==> src/rtl/instr_fetch_unit_if.sv <==
// Instruction-memory request/response bus used by the fetch stage.
// The master issues word reads; the slave accepts them and returns one response per accepted request.
interface instr_fetch_unit_if;
    logic        imem_req_valid;
    logic [31:0] imem_req_addr;
    logic        imem_req_ready;
    logic        imem_resp_valid;
    logic [31:0] imem_resp_data;

    modport master (
        output imem_req_valid,
        output imem_req_addr,
        input  imem_req_ready,
        input  imem_resp_valid,
        input  imem_resp_data
    );

    modport slave (
        input  imem_req_valid,
        input  imem_req_addr,
        output imem_req_ready,
        output imem_resp_valid,
        output imem_resp_data
    );
endinterface

==> src/rtl/instr_fetch_unit.sv <==
// RV32I fetch stage: PC register, single-outstanding imem reads, and a small instruction/PC FIFO
// feeding decode, with decode stall and execute redirect/flush.
module instr_fetch_unit #(
    parameter logic [31:0] RESET_PC   = 32'h0000_0000,
    parameter int          FIFO_DEPTH = 2
) (
    input  logic                      clk,
    input  logic                      rst,
    instr_fetch_unit_if.master        imem,
    input  logic                      redirect_valid,
    input  logic [31:0]               redirect_pc,
    input  logic                      stall,
    output logic                      instr_valid,
    output logic [31:0]               instr,
    output logic [31:0]               instr_pc
);
    localparam int PTR_W = $clog2(FIFO_DEPTH);
    localparam int CNT_W = PTR_W + 1;

    typedef enum logic [1:0] {
        REQ  = 2'd0,
        WAIT = 2'd1,
        DROP = 2'd2
    } state_t;

    state_t             state_reg, state_next;
    logic [31:0]        fetch_pc_reg, fetch_pc_next;
    logic [31:0]        data_mem [FIFO_DEPTH];
    logic [31:0]        pc_mem   [FIFO_DEPTH];
    logic [PTR_W-1:0]   rd_ptr_reg, wr_ptr_reg;
    logic [CNT_W-1:0]   count_reg;

    logic               fifo_empty, fifo_full;
    logic               req_valid, req_fire, push, pop, head_valid;

    assign fifo_empty = (count_reg == '0);
    assign fifo_full  = (count_reg == CNT_W'(FIFO_DEPTH));
    assign head_valid = !fifo_empty && !rst;
    assign req_fire   = req_valid && imem.imem_req_ready;
    // A redirect flushes the buffer, so nothing may be consumed in that cycle.
    assign pop        = head_valid && !stall && !redirect_valid;

    always_comb begin
        state_next    = state_reg;
        fetch_pc_next = fetch_pc_reg;
        req_valid     = 1'b0;
        push          = 1'b0;
        case (state_reg)
            REQ: begin
                // Only request when the response is guaranteed a free slot.
                req_valid = !fifo_full && !redirect_valid && !rst;
                if (req_fire) begin
                    state_next    = WAIT;
                    fetch_pc_next = fetch_pc_reg + 32'd4;
                end
            end
            WAIT: begin
                if (imem.imem_resp_valid) begin
                    state_next = REQ;
                    push       = !redirect_valid;
                end else if (redirect_valid) begin
                    state_next = DROP;
                end
            end
            DROP: begin
                if (imem.imem_resp_valid) begin
                    state_next = REQ;
                end
            end
            default: state_next = REQ;
        endcase
        if (redirect_valid) begin
            fetch_pc_next = redirect_pc & 32'hFFFF_FFFC;
        end
    end

    always_ff @(posedge clk) begin
        if (rst) begin
            state_reg    <= REQ;
            fetch_pc_reg <= RESET_PC;
            rd_ptr_reg   <= '0;
            wr_ptr_reg   <= '0;
            count_reg    <= '0;
        end else begin
            state_reg    <= state_next;
            fetch_pc_reg <= fetch_pc_next;
            if (redirect_valid) begin
                rd_ptr_reg <= '0;
                wr_ptr_reg <= '0;
                count_reg  <= '0;
            end else begin
                if (push) begin
                    wr_ptr_reg <= wr_ptr_reg + PTR_W'(1);
                end
                if (pop) begin
                    rd_ptr_reg <= rd_ptr_reg + PTR_W'(1);
                end
                if (push && !pop) begin
                    count_reg <= count_reg + CNT_W'(1);
                end else if (!push && pop) begin
                    count_reg <= count_reg - CNT_W'(1);
                end
            end
        end
    end

    // fetch_pc has already advanced past the word being returned.
    always_ff @(posedge clk) begin
        if (push) begin
            data_mem[wr_ptr_reg] <= imem.imem_resp_data;
            pc_mem[wr_ptr_reg]   <= fetch_pc_reg - 32'd4;
        end
    end

    assign imem.imem_req_valid = req_valid;
    assign imem.imem_req_addr  = fetch_pc_reg;

    assign instr_valid = head_valid;
    assign instr       = head_valid ? data_mem[rd_ptr_reg] : 32'h0;
    assign instr_pc    = head_valid ? pc_mem[rd_ptr_reg]   : 32'h0;
endmodule

==> src/flat_wrapper.sv <==
// flat-port wrapper written by rule: the top's interface ports become plain ports
module instr_fetch_unit_flat 
#(
    parameter logic [31:0] RESET_PC   = 32'h0000_0000,
    parameter int          FIFO_DEPTH = 2
)
  (clk, rst, redirect_valid, redirect_pc, stall, instr_valid, instr, instr_pc, imem_imem_req_valid, imem_imem_req_addr, imem_imem_req_ready, imem_imem_resp_valid, imem_imem_resp_data);
  instr_fetch_unit_if imem_i ();
  input  logic clk;
  input  logic rst;
  input  logic redirect_valid;
  input  logic [31:0] redirect_pc;
  input  logic stall;
  output logic instr_valid;
  output logic [31:0] instr;
  output logic [31:0] instr_pc;
  output wire logic [$bits(imem_i.imem_req_valid)-1:0] imem_imem_req_valid;
  output wire logic [$bits(imem_i.imem_req_addr)-1:0] imem_imem_req_addr;
  input wire logic [$bits(imem_i.imem_req_ready)-1:0] imem_imem_req_ready;
  input wire logic [$bits(imem_i.imem_resp_valid)-1:0] imem_imem_resp_valid;
  input wire logic [$bits(imem_i.imem_resp_data)-1:0] imem_imem_resp_data;
  assign imem_imem_req_valid = imem_i.imem_req_valid;
  assign imem_imem_req_addr = imem_i.imem_req_addr;
  assign imem_i.imem_req_ready = imem_imem_req_ready;
  assign imem_i.imem_resp_valid = imem_imem_resp_valid;
  assign imem_i.imem_resp_data = imem_imem_resp_data;
  instr_fetch_unit #(.RESET_PC(RESET_PC), .FIFO_DEPTH(FIFO_DEPTH)) u_core (.clk(clk), .rst(rst), .imem(imem_i), .redirect_valid(redirect_valid), .redirect_pc(redirect_pc), .stall(stall), .instr_valid(instr_valid), .instr(instr), .instr_pc(instr_pc));
endmodule
==> config.mk <==
export PLATFORM = asap7
export DESIGN_NAME = instr_fetch_unit_flat
export DESIGN_NICKNAME = d
export VERILOG_FILES = /design/src/rtl/instr_fetch_unit_if.sv /design/src/rtl/instr_fetch_unit.sv /design/src/flat_wrapper.sv
export SDC_FILE = /design/constraint.sdc
export NUM_CORES = 1
export LEC_CHECK = 0
export BUFFER_PORTS_ARGS = -buffer_cell BUFx2_ASAP7_75t_R
export CAP_MARGIN = 20
export CELL_PAD_IN_SITES_DETAIL_PLACEMENT = 1
export CELL_PAD_IN_SITES_GLOBAL_PLACEMENT = 2
export CORE_MARGIN = 1.5
export CORE_UTILIZATION = 39
export CORNER = WC
export DETAILED_ROUTE_END_ITERATION = 10
export PLACE_DENSITY_LB_ADDON = 0.1
export SLEW_MARGIN = 25
export SYNTH_ARGS = -nofsm -noshare
export SYNTH_HDL_FRONTEND = slang
export SYNTH_SLANG_ARGS = --single-unit
==> constraint.sdc <==
# times in ps, capacitances in fF
create_clock -name clk -period 1260 [get_ports clk]
set_input_delay 126 -clock clk [delete_from_list [all_inputs] [get_ports clk]]
set_output_delay 126 -clock clk [all_outputs]
set_load 0.5 [all_outputs]
==> asap7_excerpts/config.mk <==
# Some lines of asap7/config.mk
# The design's config.mk overrides what is set with ?=.
export DONT_USE_CELLS          = *x1p*_ASAP7* *xp*_ASAP7*
export DONT_USE_CELLS          += SDF* ICG*
export IO_PLACER_H             ?= M4
export IO_PLACER_V             ?= M5
export MIN_ROUTING_LAYER       ?= M2
export MIN_CLK_ROUTING_LAYER   ?= M4
export MAX_ROUTING_LAYER       ?= M7
==> asap7_excerpts/tech.lef <==
# Some lines of asap7/lef/asap7_tech_1x_201209.lef
LAYER M1
  TYPE ROUTING ;
  DIRECTION VERTICAL ;
  PITCH 0.036 ;
  WIDTH 0.018 ;
END M1
LAYER M2
  TYPE ROUTING ;
  DIRECTION HORIZONTAL ;
  WIDTH 0.018 ;
  PITCH 0.045 0.036 ;
END M2
LAYER M3
  TYPE ROUTING ;
  DIRECTION VERTICAL ;
  PITCH 0.036 ;
  WIDTH 0.018 ;
END M3
LAYER M4
  TYPE ROUTING ;
  DIRECTION HORIZONTAL ;
  PITCH 0.048 ;
  WIDTH 0.024 ;
END M4
LAYER M5
  TYPE ROUTING ;
  DIRECTION VERTICAL ;
  PITCH 0.048 ;
  WIDTH 0.024 ;
END M5
LAYER M6
  TYPE ROUTING ;
  DIRECTION HORIZONTAL ;
  PITCH 0.064 ;
  WIDTH 0.032 ;
END M6
LAYER M7
  TYPE ROUTING ;
  DIRECTION VERTICAL ;
  PITCH 0.064 ;
  WIDTH 0.032 ;
  TYPE ROUTING ;
  DIRECTION VERTICAL ;
END M7
# Some lines of asap7/lef/asap7sc7p5t_28_R_1x_220121a.lef
SITE asap7sc7p5t
  CLASS CORE ;
  SIZE 0.054 BY 0.270 ;
END asap7sc7p5t
==> asap7_excerpts/setRC.tcl <==
# Some lines of asap7/setRC.tcl
# kohm/um and fF/um, for estimates until the routed wires are extracted.
set_layer_rc -layer M2 -resistance 4.62311E-02 -capacitance 1.84542E-01
set_layer_rc -layer M3 -resistance 3.63251E-02 -capacitance 1.53955E-01
set_layer_rc -layer M4 -resistance 2.03083E-02 -capacitance 1.89434E-01
set_layer_rc -layer M5 -resistance 1.93005E-02 -capacitance 1.71593E-01
set_layer_rc -layer M6 -resistance 1.18619E-02 -capacitance 1.76146E-01
set_layer_rc -layer M7 -resistance 1.25311E-02 -capacitance 1.47030E-01
set_wire_rc -signal -resistance 3.23151E-02 -capacitance 1.73323E-01
set_wire_rc -clock -resistance 5.13971E-02 -capacitance 1.44549E-01
==> asap7_excerpts/cells.lib <==
/* Parts of the Liberty data used for synthesis and timing (excerpt, values as in the source).
   Cells: for some kinds of gate, the type with the most total area after synthesis (run 1). It also
   covers part of the worst setup path after layout (run 1). Some of that path's arcs have their
   delay table, in full. Where several tables fit an arc's edges, the slowest sets its delay; tables
   that set no delay on this path are left out. The other tables are samples, cut to their first
   index points. Units and nominal conditions, the same in each file, are given once. Everything
   else is left out. */
/* asap7/lib/NLDM/asap7sc7p5t_AO_RVT_SS_nldm_211120.lib.gz */
library (asap7sc7p5t_AO_RVT_SS_nldm_211120) {
  delay_model : table_lookup;
  capacitive_load_unit (1,ff);
  leakage_power_unit : "1pW";
  time_unit : "1ps";
  voltage_unit : "1V";
  input_threshold_pct_fall : 50;
  input_threshold_pct_rise : 50;
  nom_temperature : 100;
  nom_voltage : 0.63;
  output_threshold_pct_fall : 50;
  output_threshold_pct_rise : 50;
  slew_lower_threshold_pct_fall : 10;
  slew_lower_threshold_pct_rise : 10;
  slew_upper_threshold_pct_fall : 90;
  slew_upper_threshold_pct_rise : 90;
  operating_conditions (PVT_0P63V_100C) {
    process : 1;
    temperature : 100;
    voltage : 0.63;
  }
  cell (AO21x1_ASAP7_75t_R) {
    area : 0.08748;
    leakage_power () {
      value : 1595.57;
    }
    pin (Y) {
      direction : output;
      function : "(A1 * A2) + (B)";
      max_capacitance : 46.08;
    }
    pin (A1) {
      direction : input;
      capacitance : 0.514506;
    }
    pin (A2) {
      direction : input;
      capacitance : 0.528252;
    }
    pin (B) {
      direction : input;
      capacitance : 0.529141;
    }
  }
}
/* asap7/lib/NLDM/asap7sc7p5t_INVBUF_RVT_SS_nldm_220122.lib.gz */
library (asap7sc7p5t_INVBUF_RVT_SS_nldm_211120) {
  lu_table_template (delay_template_7x7_x1) {
    variable_1 : input_net_transition;
    variable_2 : total_output_net_capacitance;
  }
  cell (BUFx2_ASAP7_75t_R) {
    area : 0.0729;
    leakage_power () {
      value : 1885.9;
    }
    pin (Y) {
      direction : output;
      function : "A";
      max_capacitance : 92.16;
      timing () {
        related_pin : "A";
        timing_sense : positive_unate;
        timing_type : combinational;
        cell_fall (delay_template_7x7_x1) {
          index_1 ("5, 10, 20, 40, 80, 160, 320");
          index_2 ("1.44, 2.88, 5.76, 11.52, 23.04, 46.08, 92.16");
          values ( \
            "27.6902, 32.3373, 40.2369, 54.6986, 82.7959, 138.678, 250.223", \
            "29.3422, 33.9744, 41.8852, 56.3616, 84.4575, 140.361, 251.908", \
            "32.9584, 37.607, 45.5072, 60.0092, 88.1342, 144.035, 255.588", \
            "39.9892, 44.6455, 52.5143, 66.8659, 94.9252, 150.788, 262.339", \
            "51.0861, 56.051, 64.2226, 78.8034, 106.827, 162.144, 273.686", \
            "65.5947, 71.0918, 79.6918, 94.6481, 122.853, 178.479, 288.892", \
            "84.2326, 90.3932, 99.7744, 115.247, 143.56, 199.475, 310.949" \
          );
        }
      }
    }
    pin (A) {
      direction : input;
      capacitance : 0.5065;
    }
  }
}
/* asap7/lib/NLDM/asap7sc7p5t_OA_RVT_SS_nldm_211120.lib.gz */
library (asap7sc7p5t_OA_RVT_SS_nldm_211120) {
  lu_table_template (delay_template_7x7_x1) {
    variable_1 : input_net_transition;
    variable_2 : total_output_net_capacitance;
  }
  cell (OA211x2_ASAP7_75t_R) {
    area : 0.11664;
    leakage_power () {
      value : 2244.72;
    }
    pin (Y) {
      direction : output;
      function : "(A1 * B * C) + (A2 * B * C)";
      max_capacitance : 92.16;
      timing () {
        related_pin : "B";
        timing_sense : positive_unate;
        timing_type : combinational;
        when : "(A1 * A2 * C)";
        cell_fall (delay_template_7x7_x1) {
          index_1 ("5, 10, 20, 40, 80, 160, 320");
          index_2 ("1.44, 2.88, 5.76, 11.52, 23.04, 46.08, 92.16");
          values ( \
            "52.6754, 58.8834, 68.6641, 84.8274, 114.046, 170.411, 282.341", \
            "54.3689, 60.5942, 70.3764, 86.6268, 115.854, 172.225, 284.156", \
            "57.5715, 63.7942, 73.5612, 89.8033, 119.07, 175.448, 287.356", \
            "64.5959, 70.8144, 80.6286, 96.8584, 126.142, 182.533, 294.458", \
            "79.7972, 85.8514, 95.6142, 111.83, 141.093, 197.478, 309.389", \
            "105.545, 112.206, 122.343, 138.857, 168.102, 224.511, 336.308", \
            "141.372, 148.87, 160.256, 177.742, 207.79, 264.297, 376.009" \
          );
        }
      }
    }
    pin (A1) {
      direction : input;
      capacitance : 0.452518;
    }
    pin (A2) {
      direction : input;
      capacitance : 0.481403;
    }
    pin (B) {
      direction : input;
      capacitance : 0.364942;
    }
    pin (C) {
      direction : input;
      capacitance : 0.375156;
    }
  }
}
/* asap7/lib/NLDM/asap7sc7p5t_SEQ_RVT_SS_nldm_220123.lib */
library (asap7sc7p5t_SEQ_RVT_SS_nldm_220123) {
  power_lut_template (passive_power_template_7x1) {
    variable_1 : input_transition_time;
  }
  cell (DFFHQNx1_ASAP7_75t_R) {
    area : 0.2916;
    leakage_power () {
      value : 3148.24;
    }
    pin (QN) {
      direction : output;
      function : "IQN";
      max_capacitance : 46.08;
    }
    pin (CLK) {
      direction : input;
      capacitance : 0.446638;
      internal_power () {
        when : "(!D * !QN)";
        fall_power (passive_power_template_7x1) {
          index_1 ("5, 10");
          values ( \
            "0.451302, 0.449199" \
          );
        }
      }
    }
    pin (D) {
      direction : input;
      capacitance : 0.524726;
    }
    ff (IQN,IQNN) {
      clocked_on : "CLK";
      next_state : "!D";
    }
  }
}
/* asap7/lib/NLDM/asap7sc7p5t_SIMPLE_RVT_SS_nldm_211120.lib.gz */
library (asap7sc7p5t_SIMPLE_RVT_SS_nldm_211120) {
  cell (NOR2x1_ASAP7_75t_R) {
    area : 0.08748;
    leakage_power () {
      value : 1352.53;
    }
    pin (Y) {
      direction : output;
      function : "(!A * !B)";
      max_capacitance : 46.08;
    }
    pin (A) {
      direction : input;
      capacitance : 0.940205;
    }
    pin (B) {
      direction : input;
      capacitance : 0.955654;
    }
  }
}
; ---- Cells and area after synthesis (run 1), for the excerpt's cell types
[synth_cell_usage]
columns = cell_type, n, area_um2
row1 = DFFHQNx1, 161, 46.948
row2 = AO21x1, 129, 11.285
row3 = BUFx2, 153, 11.154
row4 = OA211x2, 67, 7.815
row5 = NOR2x1, 82, 7.173
row6 = types not in the excerpt (25), 472, 42.020
row7 = total, 1064, 126.394

; ---- Cell delays on the worst setup path of the routed design (run 1)
; Extracted parasitics: loads include the wires, and delays are computed at the effective capacitance, not at the whole load.
[layout_launch]
path_type = register -> output
launch_clock_arrival_ps = 123.7
[layout_path_arcs]
columns = cell_type, pins, edge_in_out, input_wire_delay_ps, input_slew_ps, fanout, output_load_fF, arc_delay_ps
row1 = DFFHQNx1, CLK -> QN, rise -> rise, 0.0, 22.9, 4, 2.66, 93.4
row2 = INVx1, A -> Y, rise -> fall, 0.4, 56.5, 4, 2.55, 34.5
row3 = OA21x2, A2 -> Y, fall -> fall, 0.3, 38.9, 20, 12.11, 74.6
row4 = BUFx2, A -> Y, fall -> fall, 1.5, 75.0, 44, 26.48, 109.9
row5 = OA211x2, B -> Y, fall -> fall, 4.4, 150.9, 1, 1.06, 100.8
row6 = BUFx2, A -> Y, fall -> fall, 0.1, 26.0, 1, 1.72, 35.9
[layout_capture]
arrival_time_ps = 580.0
t_required_ps = 1134.0
slack_ps = 554.0

==> flow_summary.yaml, run 1 <==
die:
  die_y_um: 21.0
  die_w_um: 21.0
  start_util_pct: 39.4
  rows: 66
  io_pins: 168
  core-area_um2: 320
  die-area_um2: 441
worst_setup_path:
  worst_path_largest_cell_delay_ps: 110
  crit_required_ps: 1134
  critPathMaxFanout: 44
  critPathLaunchType: "register"
  cp_slowest_cell: "BUFx2"
  crit_chain: "INVx1, OA21x2, BUFx2, OA211x2, BUFx2"
  endpoint_kind: "primary output"
  worstSetupPathType: "reg -> out"
  cp_top_family: "buffers and inverters"
  cp_data_arrival_time_ps: 580
  crit_path_frequent_cell: "BUFx2"
  worst-path-buf-inv: 3
timing:
  hold_ws_ps: 31.4
  finalSetupViolCount: 0
  fin_crit_ps: 706
  finalHoldViolCount: 0
  rsz0062_at_grt: "false"
  fin_crit_sh_pct: 56.0
  setup_tns_ps: 0
  skew_ps: 8.80
  worst_slew_pin_slew_ps: 212
  max_slew_margin_pct: 33.8
  fmax_mhz: 1420
  finalMaxSlewViolations: 0
logic_synthesis:
  synth-adder-area-share_pct: 0
  synth_top_cell_by_area: "DFFHQNx1"
  yosys.area_share.xor_xnor_pct: 3.68
  netlist_area_um2: 126
  synth.distinct_cells: 30
  async_flop_share_pct: 0
  synthCells: 1064
  yosysWarnings: 1
  syn_area_per_cell_um2: 0.119
  netlist_top_cells_area: "DFFHQNx1, AO21x1, BUFx2"
  ys_seq_elements: 161
  ys_seq_area_share_pct: 37.1
  synth_compound_area_share_pct: 23.0
  yosysTopAreaCellShare_pct: 37.1
  synth-simple-area-share_pct: 22.8
  synth_comb_area_leader: "compound AO/OA/AOI/OAI gates"
  ys.flop_type: "DFFHQNx1"
power:
  p_int_uw: 233
  ir_drop_uv: 765
  power-per-cell-area_mw_per_mm2: 2260
  power.leakage_nw: 1820
  p_sw_uw: 76.3
  pwr-share-seq_pct: 50.9
  switching_share_pct: 24.5
  power_frac_comb_pct: 16.8
  pwr-share-clk_pct: 32.3
detailed_routing:
  m4_length_um: 209
  first_pass_iters: 2
  route.vias.total: 8839
  drt_wl_total_mm: 2.92
  drt-vias-per-instance: 7.10
  ant_nets: 0
  wl_per_cell_um: 2.34
  drt_iter0_drc: 145
  drc: 0
  wl_m3_mm: 1.33
  m2_length_mm: 1.30
clock_tree:
  cts_sinks: 161
  cts_hold_buf: 0
  cts_setup_buffers: 0
  cts_tree: "done"
  max-clock-path-buffers: 2
  cts_root_buf: "BUFx4"
  clk_pin_slew_ps: 24
  cts_resized: 0
  htreeDepth: 4
  cts_buffers: 17
  clk_latency_ps: 126
placement:
  io_buffers: 161
  place_congestion: 0.533
  dp.final_hpwl_mm: 2.03
global_route:
  grt_pass1_vias: 8470
  grt_max_degree: 75
  overflow: 0
  grt_pass1_wl_mm: 4.45
  grt_util_all_layers_pct: 7.94
cells_and_area:
  top_register: "u_core.data_mem"
  n_fill_cell: 2130
  largest_register_ffs: 64
  nets: 1174
  drive_above_1_share_pct: 34.2
  layout_common_cells: "BUFx2, DFFHQNx1, AO21x1"
  antenna_cells: 0
  areaGrowthSynthToFinish_pct: 8.80
  layout_commonest_cell: "BUFx2"
hold_path:
  min_path_type: "in -> reg"
job:
  drv_cap: 0
outcome:
  outcome: "finished clean"
[power by group through the flow]
| stage | combinational (mW) | clock (mW) | sequential, mW |
|---|---|---|---|
| 6_report | 0.0524 | 0.101 | 0.158 |
| 5_1_grt | 0.0556 | 0.107 | 0.159 |
| 4_1_cts | 0.0526 | 0.103 | 0.159 |
| 3_5_place_dp | 0.0524 | 0 | 0.162 |
| 3_3_place_gp | 0.0518 | 0 | 0.162 |
| 2_1_floorplan | 0.0474 | 0 | 0.159 |
[layout make-up]
class	instances	area, um2	area share, %
clock buffers	24	4.46	3.24
clock inverters	4	0.292	0.212
inverters	111	4.87	3.54
multi-input cells	630	62.6	45.5
flip-flops and latches	161	47.0	34.2
well taps	132	3.85	2.80
tie cells	4	0.175	0.127
repair buffers	179	14.3	10.4
[logic make-up (layout without fill, tap and decap cells)]
logic type      count (synthesis)  after routing
simple gates                  321            321
xor+xnor                       29             29
buf+inv                       272            318
flops                         161            161
compound gates                280            280
other cells                     1              4
[synth_stat cells (15+ instances only)]
| master | count |
|---|---|
| DFFHQNx1 | 161 |
| BUFx2 | 153 |
| AO21x1 | 129 |
| INVx1 | 111 |
| NOR2x1 | 82 |
| NAND2x1 | 74 |
| AND3x1 | 68 |
| OA211x2 | 67 |
| AND2x2 | 37 |
| OA21x2 | 33 |
| XNOR2x2 | 28 |
| AO32x1 | 20 |
| OR3x1 | 16 |
| AND4x1 | 15 |
[worst paths after layout]
path | endpoint | depth (start not counted) | slack, ps | from
max reg2reg | u_core.data_mem[0][0]$_DFFE_PP_ | 7 | 677 | u_core.state_reg[0]$_SDFFE_PP0P_
min | u_core.imem.imem_req_addr[19]$_SDFFE_PP0P_ | 2 | 31 | rst
min reg2reg | u_core.pc_mem[0][16]$_DFFE_PP_ | 1 | 82 | u_core.pc_mem[0][16]$_DFFE_PP_
max | instr_pc[31] | 5 | 554 | u_core.count_reg[0]$_SDFFE_PP0P_
[metrics by stage]
| step | std cells | utilization, % | total power, mW | setup slack (ps) | cell area (um2) |
|---|---|---|---|---|---|
| after global routing | 1245 | 42.9 | 0.322 | 511 | 138 |
| after detailed placement | 1213 | 41.2 | 0.215 | 586 | 132 |
| final | 1245 | 42.9 | 0.311 | 554 | 138 |
| after floorplan | 1067 | - | 0.207 | 805 | 127 |
| after CTS | 1241 | 42.7 | 0.314 | 536 | 137 |
| after global placement | 1209 | 40.9 | 0.214 | 564 | 131 |
[metal layers]
metal	GRT usage, %	vias up	share of wire (%)
M1	-	3584	-
M2	18.6	4844	45
M3	15.4	329	45
M4	2.99	82	7.2
M5	1.86	0	2.8
M6	0	0	0
M7	0	-	0
[worst register-to-register path: cells and delay by family, from the launching register on]
family	cells	stage delay (ps)
AOI/OAI and AO/OA	1	40
DFF	1	96
and+or+nand+nor	3	195
buffers and inverters	3	243
Note: power is estimated with default switching activity, not from simulation.
==> inputs of run 2 (changes only) <==
Settings changed: ABC_AREA from default to 1, CORE_UTILIZATION 39 to 33.
Clock period 1260 ps to 580 ps, I/O delays scaled along.
==> flow_summary.yaml, run 2 <==
outcome:
  outcome: "finished clean"
job:
  drv_cap: 0
die:
  die-area_um2: 566
  die_w_um: 23.8
  start_util_pct: 33.5
  die_y_um: 23.8
  io_pins: 168
  core-area_um2: 426
  rows: 76
timing:
  finalSetupViolCount: 0
  finalMaxSlewViolations: 0
  setup_tns_ps: 0
  fin_crit_ps: 533
  rsz0062_at_grt: "false"
  skew_ps: 8.55
  fin_crit_sh_pct: 91.9
  worst_slew_pin_slew_ps: 206
  max_slew_margin_pct: 35.7
  fmax_mhz: 1880
  finalHoldViolCount: 0
worst_setup_path:
  cp_data_arrival_time_ps: 475
  critPathMaxFanout: 24
  critPathLaunchType: "register"
  worstSetupPathType: "reg -> out"
  crit_required_ps: 522
  endpoint_kind: "primary output"
cells_and_area:
  seq_area_um2: 47.0
  antenna_cells: 0
  multi_input_area_um2: 78.7
  layout_common_cells: "BUFx2, NOR2x1, INVx1"
  top_register: "u_core.data_mem"
  layout_commonest_cell: "BUFx2"
  instances_no_fill: 1688
  n_fill_cell: 2852
  nets: 1593
  drive_above_1_share_pct: 33.7
  largest_register_ffs: 64
  areaGrowthSynthToFinish_pct: 21.6
clock_tree:
  cts_sinks: 161
  max-clock-path-buffers: 2
  htreeDepth: 4
  clk_latency_ps: 135
  cts_tree: "done"
  clk_pin_slew_ps: 25
  cts_buffers: 17
  cts_root_buf: "BUFx4"
placement:
  io_buffers: 161
  place_congestion: 0.525
  dpl.cell_count: 1459
  dp.final_hpwl_mm: 2.57
global_route:
  grt_max_degree: 56
  overflow: 0
  grt_util_all_layers_pct: 7.61
  grt_pass1_wl_mm: 5.36
  grt_pass1_vias: 10200
power:
  power.leakage_nw: 2230
  ir_drop_uv: 2110
  pwr-share-clk_pct: 37.1
  power_frac_comb_pct: 20.3
  p_sw_uw: 197
  pwr-share-seq_pct: 42.5
  switching_share_pct: 26.1
  power-per-cell-area_mw_per_mm2: 4350
  p_int_uw: 555
detailed_routing:
  wl_per_cell_um: 2.08
  drt_iter0_drc: 87
  route.vias.total: 10400
  drt_wl_total_mm: 3.51
  ant_nets: 0
  drc: 0
  drt-vias-per-instance: 6.18
  first_pass_iters: 3
logic_synthesis:
  yosysWarnings: 1
  syn_area_per_cell_um2: 0.118
  yosysTopAreaCellShare_pct: 32.9
  async_flop_share_pct: 0
  netlist_top_cells_area: "DFFHQNx1, NOR2x1, AO21x1"
  ys.flop_type: "DFFHQNx1"
  ys_seq_area_share_pct: 32.9
  netlist_area_um2: 143
  synthCells: 1208
  synth_top_cell_by_area: "DFFHQNx1"
  synth_top_cells_by_count: "NOR2x1, INVx1, DFFHQNx1, AO21x1, NAND2x1"
  ys_seq_elements: 161
  synth.distinct_cells: 33
  yosysMostFrequentCell: "NOR2x1"
hold_path:
  min_path_type: "in -> reg"
-- run 2: critical path, stage by stage (launching register included) --
cell	delay, ps
DFFHQNx1	94
NAND2x1	42
AND2x4	60
BUFx6f	61
NAND2x1	28
INVx1	16
BUFx2	26
-- run 2: cell families (layout without fill, tap and decap cells) --
group           count (synthesis)  after routing  synth area share (%)
simple gates                  451            451                  29.9
compound gates                303            303                  22.2
buf+inv                       264            589                  11.9
flops                         161            161                  32.9
xor+xnor                       28             28                  3.16
other cells                     1              4                0.0307
-- run 2: path summary, 6_finish.rpt --
check                                                      start                               to  slack, ps  depth (start not counted)
worst min register to register    u_core.pc_mem[1][26]$_DFFE_PP_   u_core.pc_mem[1][26]$_DFFE_PP_         80                          1
worst max register to register  u_core.state_reg[1]$_SDFFE_PP0P_  u_core.data_mem[1][7]$_DFFE_PP_         95                          8
worst max-delay path            u_core.count_reg[1]$_SDFFE_PP0P_                         instr[1]         47                          6
worst min-delay path                      imem_imem_resp_data[5]  u_core.data_mem[1][5]$_DFFE_PP_         16                          4
-- run 2: through the flow --
| stage | hold slack (ps) | worst slack, ps | area [um2] | utilization (%) | power (mW) |
|---|---|---|---|---|---|
| finish | 15.9 | 47.1 | 173 | 40.8 | 0.754 |
| global route | 0.109 | 10.7 | 173 | 40.8 | 0.781 |
| CTS | 0.0713 | 3.53 | 170 | 40.1 | 0.759 |
| detailed placement | 80.1 | 91.4 | 152 | 35.8 | 0.466 |
| global placement | 79.4 | 95.1 | 152 | 35.7 | 0.466 |
| floorplan | 67.5 | 187 | 143 | - | 0.447 |
-- run 2: area by class of cell --
cell class / instances / area share, %
Inverter: 177 / 4.56
Clock buffer: 25 / 3.37
Tap cell: 152 / 2.56
Timing Repair Buffer: 380 / 16.6
Multi-Input combinational cell: 782 / 45.4
Clock inverter: 7 / 0.328
Sequential cell: 161 / 27.1
Tie cell: 4 / 0.101
-- run 2: timing repair --
action                                 CTS  global route
hold buffers                           158            31
setup endpoints to repair               51            41
endpoints found under the hold margin   97            31
resized for setup                        1             2
setup buffers                            1             7
-- run 2: layer usage --
metal	routed length [um]	vias up	GRT usage, %	share of wire [%]
M7	0	-	0	0
M6	0	0	0	0
M5	104	0	2.02	3.0
M4	201	100	2.84	5.7
M3	1690	312	15.3	48
M2	1510	5607	16.9	43
M1	-	4406	-	-
-- run 2: power by group through the flow --
stage	Combinational (mW)	Clock, mW	Sequential, mW
2_1_floorplan	0.123	0	0.324
3_3_place_gp	0.136	0	0.329
3_5_place_dp	0.137	0	0.330
4_1_cts	0.152	0.286	0.321
5_1_grt	0.163	0.296	0.322
6_report	0.153	0.280	0.321
